## src/rtl/btn_pkg.sv

```systemverilog
// Shared definitions for the button scan/debounce controller.
// Holds the default bank size and debounce threshold, plus the event record
// (press/release flag and button index) exchanged with event consumers.
package btn_pkg;

    localparam int BTN_N_DEFAULT         = 4;
    localparam int BTN_THRESHOLD_DEFAULT = 16;

    // Event index field is sized for the largest bank this block is used with;
    // consumers take the low IDX_W bits.
    localparam int BTN_IDX_W_MAX = 8;

    typedef struct packed {
        logic                     press;  // 1 = press (0->1), 0 = release (1->0)
        logic [BTN_IDX_W_MAX-1:0] idx;    // button that produced the event
    } btn_evt_t;

endpackage

```

## src/rtl/btn_sync2.sv

```systemverilog
// Purpose : two-flop synchronizer for one asynchronous button pin.
// Latency : 2 clock cycles from pin to q.
// Backpr. : none; shifts every cycle regardless of enable or stall.
// Ports   : clock, reset (async active-high), d (async pin), q (synchronized level).
module btn_sync2 (
    input  logic clock,
    input  logic reset,
    input  logic d,
    output logic q
);

    logic meta_q;
    logic meta_d;
    logic sync_q;
    logic sync_d;

    always_comb begin
        meta_d = d;
        sync_d = meta_q;
    end

    always_ff @(posedge clock or posedge reset) begin
        if (reset) begin
            meta_q <= 1'b0;
            sync_q <= 1'b0;
        end else begin
            meta_q <= meta_d;
            sync_q <= sync_d;
        end
    end

    assign q = sync_q;

endmodule

```

## src/rtl/btn_scan_ctrl.sv

```systemverilog
// Purpose : time-multiplexed debounce of N_BTN buttons with one shared
//           compare/increment engine, plus a one-deep press/release event output.
// Latency : 2 sync + slot wait + (THRESHOLD-1)*N_BTN + 1 cycles from pin edge
//           to filtered/evt_valid (which rise together).
// Backpr. : while evt_valid & ~evt_ready the scan pointer, counters and levels
//           freeze; consume and a new commit on the same edge give no bubble.
// Ports   : clock, reset (async active-high), enable (scan enable),
//           raw_btn (async pins), filtered (debounced levels),
//           evt_valid/evt_ready/evt_press/evt_idx (event handshake),
//           scan_idx (slot serviced this cycle, debug).
module btn_scan_ctrl
    import btn_pkg::*;
#(
    parameter int N_BTN     = BTN_N_DEFAULT,
    parameter int THRESHOLD = BTN_THRESHOLD_DEFAULT,
    parameter int IDX_W     = $clog2(N_BTN),
    parameter int CNT_W     = $clog2(THRESHOLD + 1)
) (
    input  logic             clock,
    input  logic             reset,
    input  logic             enable,
    input  logic [N_BTN-1:0] raw_btn,
    output logic [N_BTN-1:0] filtered,
    output logic             evt_valid,
    input  logic             evt_ready,
    output logic             evt_press,
    output logic [IDX_W-1:0] evt_idx,
    output logic [IDX_W-1:0] scan_idx
);

    localparam logic [CNT_W-1:0] CNT_COMMIT = CNT_W'(THRESHOLD);
    localparam logic [IDX_W-1:0] IDX_LAST   = IDX_W'(N_BTN - 1);

    // ------------------------------------------------------------------
    // Per-pin synchronizers
    // ------------------------------------------------------------------
    logic [N_BTN-1:0] sync_btn;

    for (genvar g = 0; g < N_BTN; g++) begin : g_sync
        btn_sync2 u_sync (
            .clock (clock),
            .reset (reset),
            .d     (raw_btn[g]),
            .q     (sync_btn[g])
        );
    end

    // ------------------------------------------------------------------
    // Per-button state and shared engine
    // ------------------------------------------------------------------
    logic [CNT_W-1:0] cnt_q [N_BTN];
    logic [CNT_W-1:0] cnt_d [N_BTN];
    logic [N_BTN-1:0] filtered_q;
    logic [N_BTN-1:0] filtered_d;
    logic [IDX_W-1:0] scan_idx_q;
    logic [IDX_W-1:0] scan_idx_d;
    logic             evt_valid_q;
    logic             evt_valid_d;
    logic             evt_press_q;
    logic             evt_press_d;
    logic [IDX_W-1:0] evt_idx_q;
    logic [IDX_W-1:0] evt_idx_d;

    logic             stall;
    logic             advance;
    logic             cur_sync;
    logic             cur_filt;
    logic [CNT_W-1:0] cur_cnt;
    logic [CNT_W-1:0] cur_cnt_inc;

    always_comb begin
        cnt_d       = cnt_q;
        filtered_d  = filtered_q;
        scan_idx_d  = scan_idx_q;
        evt_valid_d = evt_valid_q;
        evt_press_d = evt_press_q;
        evt_idx_d   = evt_idx_q;

        // An unaccepted event holds the whole engine so that at most one
        // event is ever outstanding and none is lost.
        stall   = evt_valid_q & ~evt_ready;
        advance = enable & ~stall;

        cur_sync    = sync_btn[scan_idx_q];
        cur_filt    = filtered_q[scan_idx_q];
        cur_cnt     = cnt_q[scan_idx_q];
        cur_cnt_inc = cur_cnt + CNT_W'(1);

        if (evt_valid_q & evt_ready) begin
            evt_valid_d = 1'b0;
        end

        if (advance) begin
            if (cur_sync == cur_filt) begin
                // Any agreeing sample restarts the disagreement run.
                cnt_d[scan_idx_q] = '0;
            end else if (cur_cnt_inc == CNT_COMMIT) begin
                // Commit overrides a same-edge consume: back-to-back events.
                filtered_d[scan_idx_q] = cur_sync;
                cnt_d[scan_idx_q]      = '0;
                evt_valid_d            = 1'b1;
                evt_idx_d              = scan_idx_q;
                evt_press_d            = cur_sync;
            end else begin
                cnt_d[scan_idx_q] = cur_cnt_inc;
            end

            scan_idx_d = (scan_idx_q == IDX_LAST) ? '0 : scan_idx_q + IDX_W'(1);
        end
    end

    always_ff @(posedge clock or posedge reset) begin
        if (reset) begin
            for (int i = 0; i < N_BTN; i++) begin
                cnt_q[i] <= '0;
            end
            filtered_q  <= '0;
            scan_idx_q  <= '0;
            evt_valid_q <= 1'b0;
            evt_press_q <= 1'b0;
            evt_idx_q   <= '0;
        end else begin
            cnt_q       <= cnt_d;
            filtered_q  <= filtered_d;
            scan_idx_q  <= scan_idx_d;
            evt_valid_q <= evt_valid_d;
            evt_press_q <= evt_press_d;
            evt_idx_q   <= evt_idx_d;
        end
    end

    assign filtered  = filtered_q;
    assign evt_valid = evt_valid_q;
    assign evt_press = evt_press_q;
    assign evt_idx   = evt_idx_q;
    assign scan_idx  = scan_idx_q;

endmodule

```

## config.mk

```make
export PLATFORM = asap7
export DESIGN_NAME = btn_scan_ctrl
export DESIGN_NICKNAME = d
export VERILOG_FILES = /design/src/rtl/btn_pkg.sv /design/src/rtl/btn_sync2.sv /design/src/rtl/btn_scan_ctrl.sv
export SDC_FILE = /design/constraint.sdc
export NUM_CORES = 1
export LEC_CHECK = 0
export BUFFER_PORTS_ARGS = -buffer_cell BUFx4_ASAP7_75t_R
export CORE_MARGIN = 1
export CORE_UTILIZATION = 39
export CORNER = WC
export CTS_BUF_LIST = BUFx8_ASAP7_75t_R
export CTS_CLUSTER_SIZE = 24
export DETAILED_ROUTE_END_ITERATION = 8
export PLACE_DENSITY = 0.63
export SLEW_MARGIN = 20
export SYNTH_ARGS = -nofsm -noshare
export SYNTH_HDL_FRONTEND = slang
export SYNTH_SLANG_ARGS = --single-unit
```

## constraint.sdc

```tcl
# times in ps, capacitances in fF
create_clock -name clock -period 730 [get_ports clock]
set_input_delay 36.5 -clock clock [delete_from_list [all_inputs] [get_ports clock]]
set_output_delay 36.5 -clock clock [all_outputs]
set_load 0.5 [all_outputs]
```

==> results of run 1 <==
[stage by stage]
step | power, µW | utilization [%] | worst slack [ps] | hold WS, ps
2_1_floorplan | 191 | - | 253 | 17.6
3_3_place_gp | 200 | 46.3 | 178 | 55.1
3_5_place_dp | 201 | 46.3 | 173 | 55.1
4_1_cts | 237 | 48.2 | 173 | 5.14
5_1_grt | 247 | 48.2 | 147 | 3.23
6_report | 236 | 48.2 | 171 | 5.83
[sequential cells by signal, summed over array words and instances (netlist names)]
| signal | flops |
|---|---|
| cnt_q | 20 |
| evt_idx | 2 |
| evt_press | 1 |
| evt_valid | 1 |
| filtered | 4 |
| g_sync.u_sync.meta_q | 4 |
| g_sync.u_sync.q | 4 |
| scan_idx | 2 |
[how the worst max path moves through the flow]
| stage | from | to | slack, ps | cells after the start |
|---|---|---|---|---|
| finish | scan_idx[0] | evt_press | 171 | 7 |
| global route | scan_idx[0] | filtered[2] | 147 | 7 |
| CTS | scan_idx[0] | evt_press | 173 | 7 |
| floorplan | scan_idx[0] | evt_press | 253 | 8 |
| global placement | scan_idx[0] | evt_press | 178 | 7 |
| detailed placement | scan_idx[0] | filtered[2] | 173 | 7 |
[placed cells by master, fill, tap and decap left out, types with 2 or more instances in the layout]
cell type	n
DFFASRHQNx1	38
TIEHIx1	38
INVx1	30
AO21x1	17
BUFx4	17
AND3x1	16
NOR2x1	16
NAND2x1	15
OA211x2	11
AND2x2	7
AOI21x1	6
XNOR2x2	5
BUFx8	5
BUFx2	5
AO21x2	4
AND4x1	4
AO221x1	4
INVx2	3
OR2x2	3
OAI21x1	2
AO32x1	2
INVx3	2
[per-layer routing]
metal,vias to the layer above,global-route usage [%],wire [µm],share of wire [%]
M1,733,-,-,-
M2,1046,14.4,214,44
M3,68,10.0,228,47
M4,16,1.77,26,5.4
M5,0,2.06,16,3.3
M6,0,0,0,0
M7,-,0,0,0
[logic make-up (layout without fill, tap and decap cells)]
logic type	Yosys count	in the layout	share of synthesized area (%)
AOI/OAI and AO/OA	49	49	18.2
xor gates and xnor gates	6	6	3.27
buffers and inverters	46	63	9.11
DFF	38	38	48.9
other	1	38	0.149
and+or+nand+nor	64	64	20.4
[layout make-up]
class / instances / area, µm²
clock inverters: 3 / 0.190
multi-input cells: 119 / 12.3
inverters: 32 / 1.44
repair buffers: 23 / 2.19
clock buffers: 5 / 0.875
tie cells: 38 / 1.66
fillers: 410 / 37.4
flip-flops and latches: 38 / 14.4
well taps: 62 / 1.81
[power by group]
part	switching [µW]	leakage, µW	total (µW)	internal, µW
sequential	9.24	0.0899	70.6	61.3
combinational	69.9	0.201	130	59.6
clock	16.4	0.0190	35.6	19.2
total	95.5	0.310	236	140
[what timing repair did]
action	in CTS	in global routing
endpoints found under the hold margin	4	0
gates resized for setup	0	0
hold buffers	4	0
==> impl_metrics.env, run 1 <==
export IMPL_critical_path_top_delay_family="compound AO/OA/AOI/OAI gates"
export IMPL_slew_headroom_pct=47.7
export IMPL_r2r_setup_slack_ps=171
export IMPL_place_congestion=0.559
export IMPL_worst_setup_path_type="flip-flop to flip-flop"
export IMPL_flow_area_growth_from_synthesis_pct=18.5
export IMPL_timing_critical_path_fanout_max=24
export IMPL_report_final_setup_viol=0
export IMPL_setup_worst_path_start_class="flip-flop"
export IMPL_route_detailed_drc=0
export IMPL_maxClockFrequency_mhz=1790
export IMPL_finalHoldViolCount=0
export IMPL_post_synth_top_area_fraction_pct=48.9
export IMPL_setup_worst_path_end_class="flip-flop"
export IMPL_final_setup_tns_ps=0
export IMPL_postSynthRegisterBits=38
export IMPL_max_slew_worst_pin_slew_ps=167
export IMPL_synthTopCellsByCount="38 x DFFASRHQNx1, 31 x INVx1, 17 x AO21x1"
export IMPL_slew_violations=0
export IMPL_post_drt_via_cell_ratio=5.82
export IMPL_finish_instance_area_um2=34.9
export IMPL_grt_start_max_net_pins=39
export IMPL_critical_path_n_buffers_inverters=1
export IMPL_routed_via_count=1863
export IMPL_clock_tree_root_cell="BUFx8"
export IMPL_placement_rows=31
export IMPL_number_of_buffers_created_by_cts=5
export IMPL_worst_ep_arrival_time_ps=598
export IMPL_synth_warning_count=1
export IMPL_cts_htree_levels=2
export IMPL_post_dp_hpwl_um=355
export IMPL_synth_seq_area_share_pct=48.9
export IMPL_vias_in_the_first_global_route=1650
export IMPL_worst_skew_pair_late_latency_ps=67
export IMPL_routed_wire_length_per_instance_um=1.52
export IMPL_ant_nets=0
export IMPL_holdPathStages=2
export IMPL_fp_dieW_um=10.7
export IMPL_syn_avg_cell_area_um2=0.144
export IMPL_synth_distinct_cells=28
export IMPL_fin_crit_sh_pct=76.6
export IMPL_r2r_worst_path_cells=7
export IMPL_grt_setup_unrepaired="no"
export IMPL_drt_iter0_drc=48
export IMPL_synthesized_netlist_cell_count=204
export IMPL_holdCritStartpoint="raw_btn[2]"
export IMPL_post_dp_cell_area_um2=33.5
export IMPL_post_synth_main_area_contributors="DFFASRHQNx1 49%, AO21x1 5.1%, AND3x1 4.8%, NOR2x1 4.8%, INVx1 4.6%"
export IMPL_detailedRoute_firstPassIterationCount=4
export IMPL_data_required_critical_path_ps=769
export IMPL_worstReg2RegStart="scan_idx[0]"
export IMPL_grt_pass1_wl_um=821
export IMPL_grtUsageTotal_pct=5.72
export IMPL_drv_cap=0
export IMPL_chipHeight_um=10.7
export IMPL_total_routed_wirelength_um=485
export IMPL_clock_tree_buffer_depth=2
export IMPL_clock_tree_from_tritoncts="done"
export IMPL_fin_crit_ps=559
export IMPL_yosys_area_top_type="DFFASRHQNx1"
export IMPL_cellPowerDensity_nw_per_um2=6760
export IMPL_antenna_cells=0
export IMPL_critPathSlowestCell="DFFASRHQNx1"
export IMPL_layout_drive_gt1_share_pct=26.7
export IMPL_nNetsFinal=265
export IMPL_post_place_cells=308
export IMPL_post_synth_instance_area_um2=29.4
export IMPL_power_ir_vdd_worst_uv=1800
export IMPL_outcome="completed"
export IMPL_leakage_uw=0.310
export IMPL_holdCritPathClass="primary input to flip-flop"
export IMPL_timing_critical_path_cells="BUFx3 -> NAND2x1 -> OA211x2 -> OA222x2 -> AND3x1 -> NAND3x2 -> AO32x1"
export IMPL_number_of_sinks_handled_by_clock_tree_synthesis=38
export IMPL_synthMostInstantiatedCell="DFFASRHQNx1"
export IMPL_hold_path_endpoint="g_sync[2].u_sync.meta_q"
export IMPL_final_instance_count_excl_fill=320
export IMPL_async_reset_ff_share_pct=100
export IMPL_rr_endpoint="evt_press"
export IMPL_postSynth_topFlopCell="DFFASRHQNx1"
export IMPL_floorplan_initialDensity_pct=40.7
export IMPL_placement_io_buffers=17
export IMPL_clkSlewWorstSetupHoldPaths_ps=23
export IMPL_cts_repair_timing_setup_buffer_count=0
export IMPL_core_um2=72.3
export IMPL_critical_path_max_stage_delay_ps=133
export IMPL_gr_total_overflow=0
export IMPL_io_pin_count=18
export IMPL_die_area_um2=114
export IMPL_finalClockSkew_ps=3.31
(Power assumes the default switching activity.)
==> inputs of run 2 (changes only) <==
ABC_AREA = 1   (was default)
PLACE_DENSITY = 0.64   (was 0.63)
clock period = 505 ps   (was 730 ps; I/O delays follow)
==> impl_metrics.env, run 2 <==
export IMPL_outcome="completed"
export IMPL_post_synth_main_area_contributors="DFFASRHQNx1 34%, OAI21x1 14%, NAND2x1 13%, NOR2x1 10%, INVx1 5.0%"
export IMPL_cp_depth=12
export IMPL_clock_tree_buffer_depth=2
export IMPL_rr_endpoint="cnt_q[2]"
export IMPL_routed_via_count=2945
export IMPL_data_required_critical_path_ps=544
export IMPL_final_util_pct=48.7
export IMPL_chipHeight_um=12.4
export IMPL_post_dp_hpwl_um=638
export IMPL_slew_violations=0
export IMPL_preCtsSetupSlack_ps=-16.6
export IMPL_clock_tree_root_cell="BUFx8"
export IMPL_fin_crit_sh_pct=97.3
export IMPL_critical_path_max_stage_delay_ps=93
export IMPL_total_routed_wirelength_um=804
export IMPL_power_frac_clock_pct=16.8
export IMPL_post_synth_top_area_fraction_pct=34.2
export IMPL_cellPowerDensity_nw_per_um2=6620
export IMPL_post_synth_instance_area_um2=42.2
export IMPL_fp_dieW_um=12.4
export IMPL_internal_power_uw=169
export IMPL_grt_start_max_net_pins=18
export IMPL_grt_pass1_wl_mm=1.31
export IMPL_drt_iter0_drc=51
export IMPL_route_detailed_drc=0
export IMPL_ant_nets=0
export IMPL_die_area_um2=154
export IMPL_gr_usage_m3_pct=13.6
export IMPL_number_of_sinks_handled_by_clock_tree_synthesis=38
export IMPL_vias_in_the_first_global_route=2735
export IMPL_seq_power_share_pct=19.6
export IMPL_report_final_setup_viol=0
export IMPL_floorplan_initialDensity_pct=39.6
export IMPL_worst_ep_arrival_time_ps=530
export IMPL_r2r_setup_slack_ps=14
export IMPL_timing_critical_path_to="cnt_q[2]"
export IMPL_number_of_buffers_created_by_cts=5
export IMPL_holdCritPathClass="primary input to async pin"
export IMPL_async_reset_ff_share_pct=100
export IMPL_timing_critical_path_cells="BUFx6f -> BUFx12f -> NOR2x1 -> OAI21x1 -> NAND2x1 -> NAND2x2 -> BUFx2 -> XOR2x2 -> NAND2x1 -> OAI21x1 -> NAND2x1 -> NAND2x1"
export IMPL_detailedRoute_firstPassIterationCount=4
export IMPL_grt_use_m4_pct=1.26
export IMPL_worst_setup_path_type="flip-flop to flip-flop"
export IMPL_gr_usage_m2_pct=16.3
export IMPL_synth_distinct_cells=25
export IMPL_drv_cap=0
export IMPL_clkSlewWorstSetupHoldPaths_ps=23
export IMPL_synth_seq_area_share_pct=34.2
export IMPL_setup_worst_path_start_class="flip-flop"
export IMPL_yosys_area_top_type="DFFASRHQNx1"
export IMPL_maxClockFrequency_mhz=2040
export IMPL_largest_register="cnt_q"
export IMPL_globalRoute_busiestLayer="M2"
export IMPL_placement_rows=38
export IMPL_p_switching_uw=173
export IMPL_gr_total_overflow=0
export IMPL_finalClockSkew_ps=3.31
export IMPL_layout_cells_most_common="NAND2x1"
export IMPL_fin_crit_ps=491
export IMPL_antenna_cells=0
export IMPL_critical_path_top_delay_family="simple AND/OR/NAND/NOR gates"
export IMPL_postSynthRegisterBits=38
export IMPL_synth_warning_count=1
export IMPL_worst_skew_pair_late_latency_ps=68
export IMPL_post_drt_via_cell_ratio=5.84
export IMPL_postLayoutSetupSlackWorst_ps=13.6
export IMPL_power_ir_vdd_worst_uv=2590
export IMPL_placement_io_buffers=17
export IMPL_layout_cells_most_common_list="65 x NAND2x1, 51 x OAI21x1, 48 x NOR2x1"
export IMPL_synthesized_netlist_cell_count=329
export IMPL_syn_avg_cell_area_um2=0.128
export IMPL_finalHoldWorstSlack_ps=7.10
export IMPL_core_um2=106
export IMPL_synthMostInstantiatedCell="NAND2x1"
export IMPL_routed_wire_length_per_instance_um=1.60
export IMPL_place_congestion=0.597
export IMPL_synthTopCellsByCount="65 x NAND2x1, 51 x OAI21x1, 48 x INVx1, 48 x NOR2x1, 38 x DFFASRHQNx1"
export IMPL_postSynth_topFlopCell="DFFASRHQNx1"
export IMPL_finalHoldViolCount=0
export IMPL_timing_critical_path_fanout_max=17
export IMPL_cts_htree_levels=2
export IMPL_setup_worst_path_end_class="flip-flop"
export IMPL_power_share_switching_pct=50.5
export IMPL_nNetsFinal=435
export IMPL_leakage_uw=0.584
export IMPL_clock_tree_from_tritoncts="done"
export IMPL_layout_drive_gt1_share_pct=23.8
export IMPL_worstReg2RegStart="scan_idx[0]"
export IMPL_r2r_worst_path_cells=12
export IMPL_largest_register_ff_count=20
export IMPL_slew_headroom_pct=65.7
export IMPL_io_pin_count=18
export IMPL_max_slew_worst_pin_slew_ps=110
export IMPL_critical_path_n_buffers_inverters=3
export IMPL_crit_top_cell="NAND2x1"
export IMPL_critPathSlowestCell="DFFASRHQNx1"
export IMPL_combinationalPowerShare_pct=63.6
export IMPL_flow_area_growth_from_synthesis_pct=22.9
export IMPL_timing_critical_path_from="scan_idx[0]"
export IMPL_grtUsageTotal_pct=6.79
## run 2: cell count changes after synthesis, moves of 8 or more
cell,before,now
NOR3x1,0,8
OAI21x1,2,51
AND3x1,16,1
NOR2x1,16,48
NAND2x1,15,65
INVx1,31,48
OA211x2,11,0
## run 2: power groups by stage
stage | clock (µW) | sequential (µW) | combinational, µW
global route | 61.2 | 67.7 | 228
detailed placement | 0 | 69.1 | 198
finish | 57.8 | 67.2 | 218
floorplan | 0 | 67.8 | 175
global placement | 0 | 69.1 | 197
CTS | 59.1 | 68.3 | 203
## run 2: layout make-up
class / count / area (µm²)
fillers: 576 / 54.6
multi-input cells: 228 / 23.6
flip-flops and latches: 38 / 14.4
repair buffers: 65 / 6.36
inverters: 50 / 2.29
well taps: 76 / 2.22
tie cells: 38 / 1.66
clock buffers: 6 / 1.05
clock inverters: 2 / 0.146
repair inverters: 1 / 0.0729
## run 2: logic make-up (layout without fill, tap and decap cells)
kind of cell    Yosys count  count (layout)  synth area share [%]
simple gates            141             141                  32.6
flops                    38              38                  34.2
other cells               1              38                 0.104
buf+inv                  62             124                  9.72
compound gates           83              83                  21.8
xor+xnor                  4               4                  1.56
## run 2: timing repair
| action | 4_1_cts | 5_1_grt |
|---|---|---|
| pin swaps | 0 | 4 |
| setup buffers | 2 | 4 |
| hold buffers | 10 | 0 |
| hold endpoints to repair | 13 | 0 |
| endpoints found under the setup margin | 21 | 26 |
| gates cloned | 0 | 1 |
| resized for setup | 2 | 8 |
## run 2: worst reg2reg max path: cells and delay by family (launching register included)
| kind | cells | stage delay [ps] |
|---|---|---|
| AOI/OAI and AO/OA | 2 | 34 |
| xor gates and xnor gates | 1 | 69 |
| buffers and inverters | 3 | 118 |
| DFF | 1 | 93 |
| and+or+nand+nor | 6 | 147 |
## run 2: how the worst min path moves through the flow
| stage | from | end | slack [ps] | cells past startpoint |
|---|---|---|---|---|
| after floorplan | raw_btn[0] | g_sync[0].u_sync.meta_q | 6 | 0 |
| after global placement | raw_btn[1] | g_sync[1].u_sync.meta_q | 44 | 1 |
| final | reset | g_sync[3].u_sync.meta_q | 7 | 3 |
| after global routing | reset | g_sync[3].u_sync.meta_q | 5 | 3 |
| after CTS | reset | g_sync[3].u_sync.meta_q | 6 | 3 |
| after detailed placement | raw_btn[1] | g_sync[1].u_sync.meta_q | 44 | 1 |
## run 2: per-layer routing
metal | routed length, µm | up-vias
M7 | 0 | -
M6 | 0 | 0
M5 | 22 | 0
M4 | 42 | 21
M3 | 409 | 93
M2 | 329 | 1657
M1 | - | 1174
## run 2: through the flow
stage | cells | instance area, µm² | total power, µW | setup TNS (ps)
global route | 504 | 51.8 | 357 | -0.183
floorplan | 366 | 43.8 | 243 | -141
global placement | 477 | 48.5 | 266 | -35.4
finish | 504 | 51.8 | 343 | 0
CTS | 499 | 51.1 | 330 | -3.21
detailed placement | 479 | 48.9 | 267 | -226
==> inputs of run 3 (changes only) <==
ABC_AREA = default   (was 1)
PLACE_DENSITY = 0.65   (was 0.64)
==> impl_metrics.env, run 3 (synthesis results as in run 1) <==
export IMPL_critical_path_n_buffers_inverters=2
export IMPL_internal_power_uw=212
export IMPL_r2r_setup_slack_ps=20
export IMPL_routed_via_count=1920
export IMPL_number_of_sinks_handled_by_clock_tree_synthesis=38
export IMPL_fin_crit_ps=485
export IMPL_worst_skew_pair_late_latency_ps=67
export IMPL_power_ir_vdd_worst_uv=3260
export IMPL_ant_nets=0
export IMPL_timing_critical_path_from="scan_idx[0]"
export IMPL_clock_tree_buffer_depth=2
export IMPL_dr_wl_m4_um=37
export IMPL_leakage_uw=0.326
export IMPL_outcome="completed"
export IMPL_finalClockSkew_ps=3.18
export IMPL_routed_wire_length_per_instance_um=1.52
export IMPL_setup_worst_path_end_class="flip-flop"
export IMPL_data_required_critical_path_ps=544
export IMPL_holdCritPathClass="primary input to flip-flop"
export IMPL_antenna_cells=0
export IMPL_seq_power_share_pct=28.3
export IMPL_layout_drive_gt1_share_pct=29.5
export IMPL_critPathSlowestCell="DFFASRHQNx1"
export IMPL_grt_start_max_net_pins=39
export IMPL_post_drt_via_cell_ratio=5.82
export IMPL_cp_depth=7
export IMPL_flow_area_growth_from_synthesis_pct=21.6
export IMPL_placement_io_buffers=17
export IMPL_r2r_worst_path_cells=7
export IMPL_drt_iter0_drc=50
export IMPL_critical_path_max_stage_delay_ps=92
export IMPL_timing_critical_path_fanout_max=32
export IMPL_post_place_cells=313
export IMPL_layout_cells_most_common_list="38 x DFFASRHQNx1, 38 x TIEHIx1, 30 x INVx1"
export IMPL_finish_instance_area_um2=35.8
export IMPL_slew_violations=0
export IMPL_critical_path_top_delay_family="compound AO/OA/AOI/OAI gates"
export IMPL_cts_resized_gates=0
export IMPL_total_routed_wirelength_um=502
export IMPL_gr_total_overflow=0
export IMPL_io_pin_count=18
export IMPL_detailedRoute_firstPassIterationCount=3
export IMPL_place_congestion=0.553
export IMPL_total_power_draw_uw=352
export IMPL_power_share_switching_pct=39.8
export IMPL_detail_route_wirelength_m2_um=205
export IMPL_setup_worst_path_start_class="flip-flop"
export IMPL_clock_tree_from_tritoncts="done"
export IMPL_route_m3_wl_um=248
export IMPL_largest_register_ff_count=20
export IMPL_post_dp_cell_area_um2=33.9
export IMPL_p_switching_uw=140
export IMPL_timing_critical_path_cells="BUFx6f -> NAND2x1 -> OA211x2 -> OA222x2 -> AND3x1 -> BUFx2 -> AO221x1"
export IMPL_cellPowerDensity_nw_per_um2=9830
export IMPL_floorplan_initialDensity_pct=40.7
export IMPL_grtUsageTotal_pct=5.80
export IMPL_cts_htree_levels=2
export IMPL_footprint_of_the_multi_input_gates_um2=12.3
export IMPL_power_frac_clock_pct=16.1
export IMPL_grt_setup_unrepaired="no"
export IMPL_fin_crit_sh_pct=96.0
export IMPL_maxClockFrequency_mhz=2060
export IMPL_post_dp_hpwl_um=366
export IMPL_max_slew_worst_pin_slew_ps=171
export IMPL_placement_rows=31
export IMPL_drv_cap=0
export IMPL_final_instance_count_excl_fill=330
export IMPL_worstReg2RegStart="scan_idx[0]"
export IMPL_report_final_setup_viol=0
export IMPL_timing_critical_path_to="filtered[3]"
export IMPL_layout_filler_cells=401
export IMPL_finalHoldWorstSlack_ps=4.39
export IMPL_route_detailed_drc=0
export IMPL_rr_endpoint="filtered[3]"
export IMPL_fp_dieW_um=10.7
export IMPL_final_setup_tns_ps=0
export IMPL_core_um2=72.3
export IMPL_worst_setup_path_type="flip-flop to flip-flop"
export IMPL_slew_headroom_pct=46.4
export IMPL_die_area_um2=114
export IMPL_worst_ep_arrival_time_ps=524
export IMPL_chipHeight_um=10.7
export IMPL_grt_pass1_wl_um=821
export IMPL_combinationalPowerShare_pct=55.6
export IMPL_number_of_buffers_created_by_cts=5
export IMPL_nNetsFinal=275
export IMPL_register_area_um2=14.4
export IMPL_finalHoldViolCount=0
export IMPL_vias_in_the_first_global_route=1735
export IMPL_largest_register="cnt_q"
export IMPL_clock_tree_root_cell="BUFx8"
export IMPL_clkSlewWorstSetupHoldPaths_ps=23
-- run 3: final cells by class --
class / instances / area share, %
Multi-Input combinational cell: 119 / 34.4
Timing Repair Buffer: 33 / 8.31
Tie cell: 38 / 4.64
Sequential cell: 38 / 40.2
Tap cell: 62 / 5.05
Inverter: 32 / 4.03
Clock inverter: 2 / 0.407
Clock buffer: 6 / 2.93
-- run 3: metrics by stage --
step	util (%)	setup slack (ps)
5_1_grt	49.5	5.97
3_3_place_gp	46.9	27.8
4_1_cts	49.5	22.4
6_report	49.5	20.1
3_5_place_dp	46.9	24.2
2_1_floorplan	-	27.9
-- run 3: worst min-delay path by stage --
stage               startpoint                 endpoint  slack (ps)  cells after the start
finish                  enable                evt_valid           4                      2
global route            enable                evt_valid           2                      2
CTS                     enable                evt_valid           3                      2
detailed placement  raw_btn[2]  g_sync[2].u_sync.meta_q          44                      1
global placement    raw_btn[2]  g_sync[2].u_sync.meta_q          44                      1
floorplan           raw_btn[0]  g_sync[0].u_sync.meta_q           6                      0
-- run 3: power by group through the flow --
stage          clock network [µW]  logic [µW]  registers [µW]
6_report                     56.6         196            99.5
2_1_floorplan                   0         174             101
3_3_place_gp                    0         192             101
3_5_place_dp                    0         194             101
4_1_cts                      57.6         196            99.7
5_1_grt                      59.8         205             101
-- run 3: per-layer routing --
layer | part of all wire [%] | global-route usage (%) | up-vias
M7 | 0 | 0 | -
M6 | 0 | 0 | 0
M5 | 2.2 | 1.54 | 0
M4 | 7.4 | 1.91 | 15
M3 | 49 | 11.1 | 81
M2 | 41 | 13.9 | 1071
M1 | - | - | 753
-- run 3: repair_timing --
| item | in CTS | in global routing |
|---|---|---|
| hold buffers | 9 | 0 |
| setup buffers | 0 | 0 |
| hold endpoints to repair | 5 | 0 |
